## src/rtl/tdm_demux_if.sv

```systemverilog
// Bus bundle for the TDM demultiplexer: the sample stream in and the frame out.
// Handshake: a sample transfers on every rising edge where din_valid=1. There is
// no back-pressure, so the sink always accepts. din_sync qualifies din as slot 0
// and has no meaning while din_valid=0. frame_valid and frame_err are single-cycle
// pulses. dout is stable between frame_valid pulses.
interface tdm_demux_if #(
    parameter int CH    = 4,
    parameter int WIDTH = 8
);
    logic [WIDTH-1:0]    din;
    logic                din_valid;
    logic                din_sync;
    logic [CH*WIDTH-1:0] dout;
    logic                frame_valid;
    logic                frame_err;
    logic                locked;

    // The sample source and frame consumer side.
    modport master (
        output din, din_valid, din_sync,
        input  dout, frame_valid, frame_err, locked
    );

    // The demultiplexer side.
    modport slave (
        input  din, din_valid, din_sync,
        output dout, frame_valid, frame_err, locked
    );
endinterface

```

## src/rtl/tdm_demux.sv

```systemverilog
// Time-division demultiplexer. Consecutive samples are written into CH slots of a
// capture register. A complete frame is copied to dout with a one-cycle
// frame_valid. A sync strobe aligns slot 0. A sync that arrives mid-frame restarts
// the frame and raises frame_err.
module tdm_demux #(
    parameter int CH    = 4,
    parameter int WIDTH = 8
) (
    input  logic        clk,
    input  logic        rst_n,
    tdm_demux_if.slave  bus,
    output logic        dbg_state    // 0 = HUNT, 1 = RUN
);
    localparam int CW = (CH > 2) ? $clog2(CH) : 1;

    typedef enum logic {
        HUNT = 1'b0,
        RUN  = 1'b1
    } state_t;

    state_t              state_q, state_d;
    logic [CW-1:0]       cnt_q, cnt_d;
    logic [CH*WIDTH-1:0] cap_q, cap_d;
    logic [CH*WIDTH-1:0] dout_q, dout_d;
    logic                fv_q, fv_d;
    logic                fe_q, fe_d;

    logic                accept;
    logic [CW-1:0]       slot;
    int                  slot_idx;

    // State, counter, capture and output registers.
    always_ff @(posedge clk) begin
        if (!rst_n) begin
            state_q <= HUNT;
            cnt_q   <= '0;
            cap_q   <= '0;
            dout_q  <= '0;
            fv_q    <= 1'b0;
            fe_q    <= 1'b0;
        end else begin
            state_q <= state_d;
            cnt_q   <= cnt_d;
            cap_q   <= cap_d;
            dout_q  <= dout_d;
            fv_q    <= fv_d;
            fe_q    <= fe_d;
        end
    end

    // Next-state logic. A sync always targets slot 0. Otherwise the running
    // counter picks the slot. In HUNT, only a sync is accepted.
    always_comb begin
        state_d  = state_q;
        cnt_d    = cnt_q;
        cap_d    = cap_q;
        dout_d   = dout_q;
        fv_d     = 1'b0;
        fe_d     = 1'b0;
        accept   = 1'b0;
        slot     = cnt_q;
        slot_idx = 0;

        if (bus.din_valid) begin
            case (state_q)
                HUNT:    accept = bus.din_sync;
                RUN:     accept = 1'b1;
                default: accept = 1'b0;
            endcase

            // A mid-frame sync drops the partial frame by restarting at slot 0.
            if (state_q == RUN && bus.din_sync && cnt_q != '0) begin
                fe_d = 1'b1;
            end

            if (accept) begin
                slot     = bus.din_sync ? '0 : cnt_q;
                slot_idx = int'(slot);
                cap_d[slot_idx*WIDTH +: WIDTH] = bus.din;
                state_d  = RUN;
                // A sync never lands on slot CH-1 because CH >= 2, so a
                // resync at that position cannot complete a frame.
                if (slot == CW'(CH - 1)) begin
                    dout_d = cap_d;
                    fv_d   = 1'b1;
                    cnt_d  = '0;
                end else begin
                    cnt_d  = slot + CW'(1);
                end
            end
        end
    end

    assign bus.dout        = dout_q;
    assign bus.frame_valid = fv_q;
    assign bus.frame_err   = fe_q;
    assign bus.locked      = (state_q == RUN);
    assign dbg_state       = (state_q == RUN);
endmodule

```

## src/flat_wrapper.sv

```systemverilog
// flat-port wrapper written by rule: the top's interface ports become plain ports
module tdm_demux_flat 
#(
    parameter int CH    = 4,
    parameter int WIDTH = 8
)
  (clk, rst_n, dbg_state, bus_din, bus_din_valid, bus_din_sync, bus_dout, bus_frame_valid, bus_frame_err, bus_locked);
  tdm_demux_if #(.CH(CH), .WIDTH(WIDTH)) bus_i ();
  input  logic clk;
  input  logic rst_n;
  output logic dbg_state;
  input wire logic [$bits(bus_i.din)-1:0] bus_din;
  input wire logic [$bits(bus_i.din_valid)-1:0] bus_din_valid;
  input wire logic [$bits(bus_i.din_sync)-1:0] bus_din_sync;
  output wire logic [$bits(bus_i.dout)-1:0] bus_dout;
  output wire logic [$bits(bus_i.frame_valid)-1:0] bus_frame_valid;
  output wire logic [$bits(bus_i.frame_err)-1:0] bus_frame_err;
  output wire logic [$bits(bus_i.locked)-1:0] bus_locked;
  assign bus_i.din = bus_din;
  assign bus_i.din_valid = bus_din_valid;
  assign bus_i.din_sync = bus_din_sync;
  assign bus_dout = bus_i.dout;
  assign bus_frame_valid = bus_i.frame_valid;
  assign bus_frame_err = bus_i.frame_err;
  assign bus_locked = bus_i.locked;
  tdm_demux #(.CH(CH), .WIDTH(WIDTH)) u_core (.clk(clk), .rst_n(rst_n), .bus(bus_i), .dbg_state(dbg_state));
endmodule
```

## config.mk

```make
export PLATFORM = ihp-sg13g2
export DESIGN_NAME = tdm_demux_flat
export DESIGN_NICKNAME = d
export VERILOG_FILES = /design/src/rtl/tdm_demux_if.sv /design/src/rtl/tdm_demux.sv /design/src/flat_wrapper.sv
export SDC_FILE = /design/constraint.sdc
export NUM_CORES = 1
export LEC_CHECK = 0
export ABC_AREA = 1
export CORE_UTILIZATION = 50
export DETAILED_ROUTE_END_ITERATION = 12
export DONT_BUFFER_PORTS = 1
export HOLD_SLACK_MARGIN = 0.1
export PLACE_DENSITY = 0.68
export SKIP_CTS_REPAIR_TIMING = 1
export SYNTH_ARGS = -nofsm -noshare
export SYNTH_HDL_FRONTEND = slang
export SYNTH_SLANG_ARGS = --single-unit
```

## constraint.sdc

```tcl
create_clock -name clk -period 1.2 [get_ports clk]
set_clock_uncertainty 0.1 [all_clocks]
set_input_delay 0.06 -clock clk [delete_from_list [all_inputs] [get_ports clk]]
set_output_delay 0.06 -clock clk [all_outputs]
set_load 0.005 [all_outputs]
```

==> results by group, run 1 <==
Detailed routing
  • Total iterations of the first detailed-routing run: 4
  • Iter 0 DRT Violations: ~230
  • Via density: 5.589
  • Residual DRC: 0
  • Final wirelength: 12270 um
  • Via count: 3057
  • Wire per inst: 22.42 um
  • Post-route ant nets: 0

Yosys
  • Mapped Cells: around 450
  • Avg Inst Size Synth: 13.89 sq um
  • Distinct cells, synth: 20
  • Mapped Area: between 0.006 and 0.007 sq mm
  • Seq cells post-synth: between 60 and 70
  • Synth Flop Type: dfrbpq_1
  • Synth top area share: 0.4834
  • Sequential-to-total area share from yosys stat: 0.4834
  • Synth cell count leaders: nand2_1, nand3_1, dfrbpq_1, inv_1, a21oi_1
  • Synth area leader: dfrbpq_1
  • Most common cell in the synthesized netlist: nand2_1
  • Synth top area cells: dfrbpq_1, nand2_1, nand3_1
  • Ys Warns: 1

Setup path
  • Data arrival, critical path: 1.22 ns
  • R2R setup slack: 0.09 ns
  • Reg2reg start: u_core.cnt_q[0]
  • FF-to-FF End: u_core.bus.dout[19]
  • Startpoint types: register
  • Crit end category: register
  • Worst-path fanout max: 8
  • Crit Path Class: reg -> reg
  • Crit path required time: between 1 and 1.5 ns
  • Worst Setup SP: u_core.cnt_q[0]
  • Crit path capture: u_core.bus.dout[19]
  • Worst Reg-to-Reg Cells: 6

Timing
  • Fin. max-slew vios: 0
  • Fin crit share: 0.9209
  • Endpoints failing setup: 0
  • Min Clock Period, post-route: around 1.1 ns
  • Final hold vios: 21
  • Setup ws final: 0.09496 ns
  • Fmax: 904.9 MHz
  • Max-fanout violation count: 2
  • Fin Hold WS: -0.1742 ns
  • Slew margin rel.: 0.8602
  • Slew @ Worst Pin: around 0.35 ns
  • Unrepaired setup endpoints after global routing: true

Power
  • Pwr Density: 673.8 mW/mm^2
  • Sw Pwr: 0.8822 mW
  • Leak: 337.3 nW
  • Cell internal pwr: 3.989 mW
  • Register share of total power: 0.591
  • Sw Share: 0.1811
  • Clock power frac: 0.330
  • Power share of the combinational group: 0.079
  • Peak supply drop: 10.02 mV
  • Overall power: 4.872 mW

Run status
  • Status: finished with violations
  • Failing checks: negative hold slack, max-fanout violations

Place
  • Placed cell area: 0.006577 sq mm
  • Setup slack after placement: 0.06480 ns
  • Post-DP HPWL: 9003 um
  • GP Congestion: 0.4402
  • I/O Buffers: 0

Global routing
  • Global-route wire length before repair: 19420 um
  • Global route overflow: 0
  • Vias in the first global route: 2964
  • Initial antenna violation count: 0
  • Largest net degree at the start of global routing: 54
  • Global Route Usage Sum: 0.08196

Layout
  • Area Growth Syn to Fin: 16.97%
  • Fraction of layout cells with a size suffix above 1: 0.08044
  • # diodes: 0
  • Final Cell Area: 0.007230 sq mm
  • Layout Nets: 558

Flow run
  • Max Cap Viol: 0

Clocking
  • Clock tree from TritonCTS: done
  • Root Buffer: buf_4
  • Clk buf depth: 2
  • Worst-Skew Late Latency: 0.33 ns
  • CTS buffer count: 17
  • H-tree levels: 4
  • Clock transition at path regs: roughly 0.030 ns
  • Sink Count: 61

Hold path
  • Hold path cells: 3
  • Path type of the worst min-delay path: in -> reg

Die
  • Die H: 146.2 um
  • Top-Level Pins: 48
  • Die Width: 146.2 um
  • Initial Utilization: 0.5086
  • Core area: between 0.01 and 0.015 sq mm
  • Tap cells: 0
  • Die Area: 0.02137 sq mm
  • Row cnt: 29
-- sequential cells by signal, summed over array words and instances, names as in the netlist --
signal                  count
u_core.cnt_q                2
u_core.bus.locked           1
u_core.bus.frame_valid      1
u_core.bus.frame_err        1
u_core.bus.dout            32
u_core.cap_q               24
-- worst min path at each step --
| stage | startpoint | end | slack, ns |
|---|---|---|---|
| after floorplan | bus_din[2] | u_core.bus.dout[26] | 0.06 |
| after global placement | bus_din[6] | u_core.bus.dout[30] | 0.06 |
| after detailed placement | bus_din[2] | u_core.bus.dout[26] | 0.06 |
| after CTS | bus_din[2] | u_core.bus.dout[26] | -0.29 |
| after global routing | bus_din_sync | u_core.cnt_q[1] | -0.16 |
| final | bus_din_sync | u_core.cnt_q[1] | -0.17 |
-- per-layer routing --
metal | up-vias | part of all wire | routed length [um] | track usage
Metal5 | - | 0.00033 | 4 | 0
Metal4 | 2 | 0.038 | 460 | 0
Metal3 | 82 | 0.44 | 5446 | 0.1265
Metal2 | 1361 | 0.52 | 6354 | 0.2116
Metal1 | 1612 | - | - | -
-- critical path, cell delays in order (launching register included) --
cell and delay (ns):
dfrbpq_1 0.26, nand2_2 0.09, nor2_2 0.07, nand2_2 0.15, buf_1 0.18, nand3_1 0.07, nand2_1 0.06
-- cell type report --
cell class / instances / area [sq um]
Clock buffer: 17 / 391.9
Sequential cell: 61 / 2988
Fill cell: 683 / 4924
Inverter: 37 / 215.9
Multi-Input combinational cell: 313 / 2580
Tie cell: 61 / 442.7
Clock inverter: 3 / 16.33
Timing Repair Buffer: 55 / 595.1
-- layout by cell type, fill, tap and decap left out, drive strengths merged, types with 9 or more instances in the layout --
| cell | instances |
|---|---|
| tiehi | 61 |
| nor2 | 16 |
| dfrbpq | 61 |
| dlygate4sd3 | 12 |
| nand2 | 156 |
| buf | 60 |
| inv | 40 |
| nor2b | 9 |
| o21ai | 20 |
| a21oi | 26 |
| nor3 | 18 |
| nand3 | 67 |
-- power groups by stage --
stage	sequential [mW]	clock, mW	combinational [mW]
after floorplan	2.89	0	0.273
after global placement	2.90	0	0.306
after detailed placement	2.90	0	0.313
after CTS	2.88	1.64	0.315
after global routing	2.88	1.76	0.435
final	2.88	1.61	0.384
-- through the flow --
step                  util    TNS [ns]  instances
detailed placement  0.5411           0        514
floorplan                -           0        505
CTS                 0.5747           0        534
global placement    0.5411           0        514
global route        0.5949  -0.0004088        547
finish              0.5949           0        547
-- logic make-up (layout without fill, tap and decap cells) --
logic type      Yosys count  after routing  synth area share
simple gates            267            267            0.3496
buf+inv                  70            112           0.09833
flops                    61             61            0.4834
compound gates           46             46           0.06751
other cells               1             61          0.001174
Power figures use the tool's default switching activity.
==> inputs of run 2 (changes only) <==
Settings changed: PLACE_DENSITY 0.68 to 0.65.
==> run 2 against run 1 <==
The flow still finishes with violations (negative hold slack, max-fanout violations). Critical path type is now in -> reg. Hold slack lost 0.016 ns. Combinational power is 6.0% higher. Global-route usage hardly changed. Sequential share of layout area is 0.61 points lower. Sequential power barely moved. Fmax fell by 4.5%. Register-to-register slack improved by 0.03 ns. First-iteration DRC count fell by 35%. Clock power hardly changed.
==> results by group, run 2 (synthesis results as in run 1) <==
Detailed routing
  • Final wirelength: 12720 um (+3.7%)
  • Total iterations of the first detailed-routing run: 4 (unchanged)
  • Iter 0 DRT Violations: 146 (-35%)
  • Residual DRC: 0 (unchanged)
  • Wire per inst: 23.09 um (+3.0%)
  • Metal4 WL: 477 um (+3.7%)
  • Via count: 3110 (+1.7%)
  • Metal3 wire length: 5924 um (+8.8%)
  • Via density: 5.644 (+1.0%)
  • Post-route ant nets: 0 (unchanged)
  • Metal2 Routed Length: 6318 um (-0.57%)

Layout
  • Post-layout util: 0.6038 (+0.008956)
  • Commonest non-fill, non-tap cell in the layout: nand2_1
  • # diodes: 0 (unchanged)
  • Footprint of the multi-input gates: 0.002582 sq mm (about the same)
  • Layout Nets: 562 (+0.72%)
  • FILL cells: 664 (-2.8%)
  • Storage cell area: 0.002988 sq mm (unchanged)
  • Fraction of layout cells with a size suffix above 1: 0.07804 (-0.002399)
  • Max reg flops: 32 (unchanged)
  • Commonest non-fill, non-tap cells in the layout: nand2_1, nand3_1, dfrbpq_1, tiehi, inv_1
  • Area Growth Syn to Fin: 18.73%

Clocking
  • Clock transition at path regs: 0.03 ns (about the same)
  • Sink Count: 61 (unchanged)
  • Worst-Skew Late Latency: 0.33 ns (about the same)
  • Clock tree from TritonCTS: done
  • Root Buffer: buf_4
  • Clk buf depth: 2 (unchanged)
  • H-tree levels: 4 (unchanged)
  • CTS buffer count: 17 (unchanged)

Die
  • Initial Utilization: 0.5086 (unchanged)
  • Row cnt: 29 (unchanged)
  • Die Width: 146.2 um (unchanged)
  • Tap cells: 0 (unchanged)
  • Core area: 0.01215 sq mm (unchanged)
  • Die H: 146.2 um (unchanged)
  • Die Area: 0.02137 sq mm (unchanged)
  • Top-Level Pins: 48 (unchanged)

Timing
  • Unrepaired setup endpoints after global routing: false
  • Fmax: 864.2 MHz (-4.5%)
  • Slew margin rel.: 0.9126 (+0.05242)
  • Max-fanout violation count: 2 (unchanged)
  • Min Clock Period, post-route: 1.157 ns (+0.05206 ns)
  • Fin crit share: 0.9642 (+0.04338)
  • Slew @ Worst Pin: 0.2192 ns (-0.1314 ns)
  • Final hold vios: 33 (+57%)
  • Fin Hold WS: -0.1907 ns (-0.01650 ns)
  • Endpoints failing setup: 0 (unchanged)
  • Setup tns final: 0 ns (unchanged)
  • Fin. max-slew vios: 0 (unchanged)

Power
  • Overall power: 4.901 mW (+0.60%)
  • Pwr Density: 667.8 mW/mm^2 (-0.89%)
  • Peak supply drop: 11.50 mV (+15%)
  • Leak: 338.3 nW (+0.27%)

Global routing
  • Global Route Usage Sum: 0.08149 (-0.0004678)
  • Global-route wire length before repair: 19300 um (-0.63%)
  • Largest net degree at the start of global routing: 54 (unchanged)
  • Global route overflow: 0 (unchanged)
  • Initial antenna violation count: 0 (unchanged)
  • Vias in the first global route: 3068 (+3.5%)

Run status
  • Status: finished with violations
  • Failing checks: negative hold slack, max-fanout violations

Flow run
  • Max Cap Viol: 0 (unchanged)

Hold path
  • Path type of the worst min-delay path: in -> reg

Setup path
  • Crit Path Class: in -> reg
  • Data arrival, critical path: 1.27 ns (+0.05 ns)
  • Crit end category: register
  • Crit path required time: 1.31 ns (about the same)
  • Startpoint types: input port
  • Worst-path fanout max: 4 (-4)

Place
  • Post-DP HPWL: 9020 um (+0.20%)
  • I/O Buffers: 0 (unchanged)
  • GP Congestion: 0.4693 (+6.6%)
run 2: worst paths after layout:
check | cells after the start | startpoint | slack, ns | to
worst max-delay path | 7 | rst_n | 0.04 | u_core.cap_q[7]
worst min-delay path | 2 | bus_din_sync | -0.19 | u_core.cnt_q[0]
worst max register to register | 7 | u_core.cnt_q[0] | 0.12 | u_core.bus.dout[11]
worst min register to register | 2 | u_core.bus.dout[31] | 0.20 | u_core.bus.dout[31]
run 2: layer usage:
metal / GRT usage / share of wire / vias to the layer above
Metal3: 0.1311 / 0.47 / 82
Metal2: 0.2015 / 0.50 / 1413
Metal1: - / - / 1615
Metal4: 0.001943 / 0.038 / 0
Metal5: 0 / 0 / -
run 2: per-stage QoR:
| step | std cells | cell area (sq um) | setup slack, ns |
|---|---|---|---|
| 3_3_place_gp | 514 | 6559 | 0.1171 |
| 3_5_place_dp | 514 | 6559 | 0.1001 |
| 5_1_grt | 551 | 7339 | 0.01211 |
| 2_1_floorplan | 505 | 6617 | 0.2052 |
| 4_1_cts | 534 | 6967 | 0.08531 |
| 6_report | 551 | 7339 | 0.04290 |
run 2: power by group:
group          total (mW)  internal, mW  switching [mW]
Clock                1.62          1.01           0.607
Combinational       0.407         0.155           0.252
Sequential           2.88          2.84          0.0340
run 2: layout make-up:
type                            count  area share
Sequential cell                    61      0.4072
Multi-Input combinational cell    313      0.3518
Timing Repair Buffer               59     0.09567
Tie cell                           61     0.06032
Clock buffer                       17     0.05340
Inverter                           37     0.02942
Clock inverter                      3    0.002225
run 2: worst max-delay path, stage by stage:
cell           delay, ns
buf_16              0.05
dlygate4sd3_1       0.41
buf_16              0.10
inv_1               0.03
dlygate4sd3_1       0.42
a21oi_1             0.08
nor2b_1             0.11
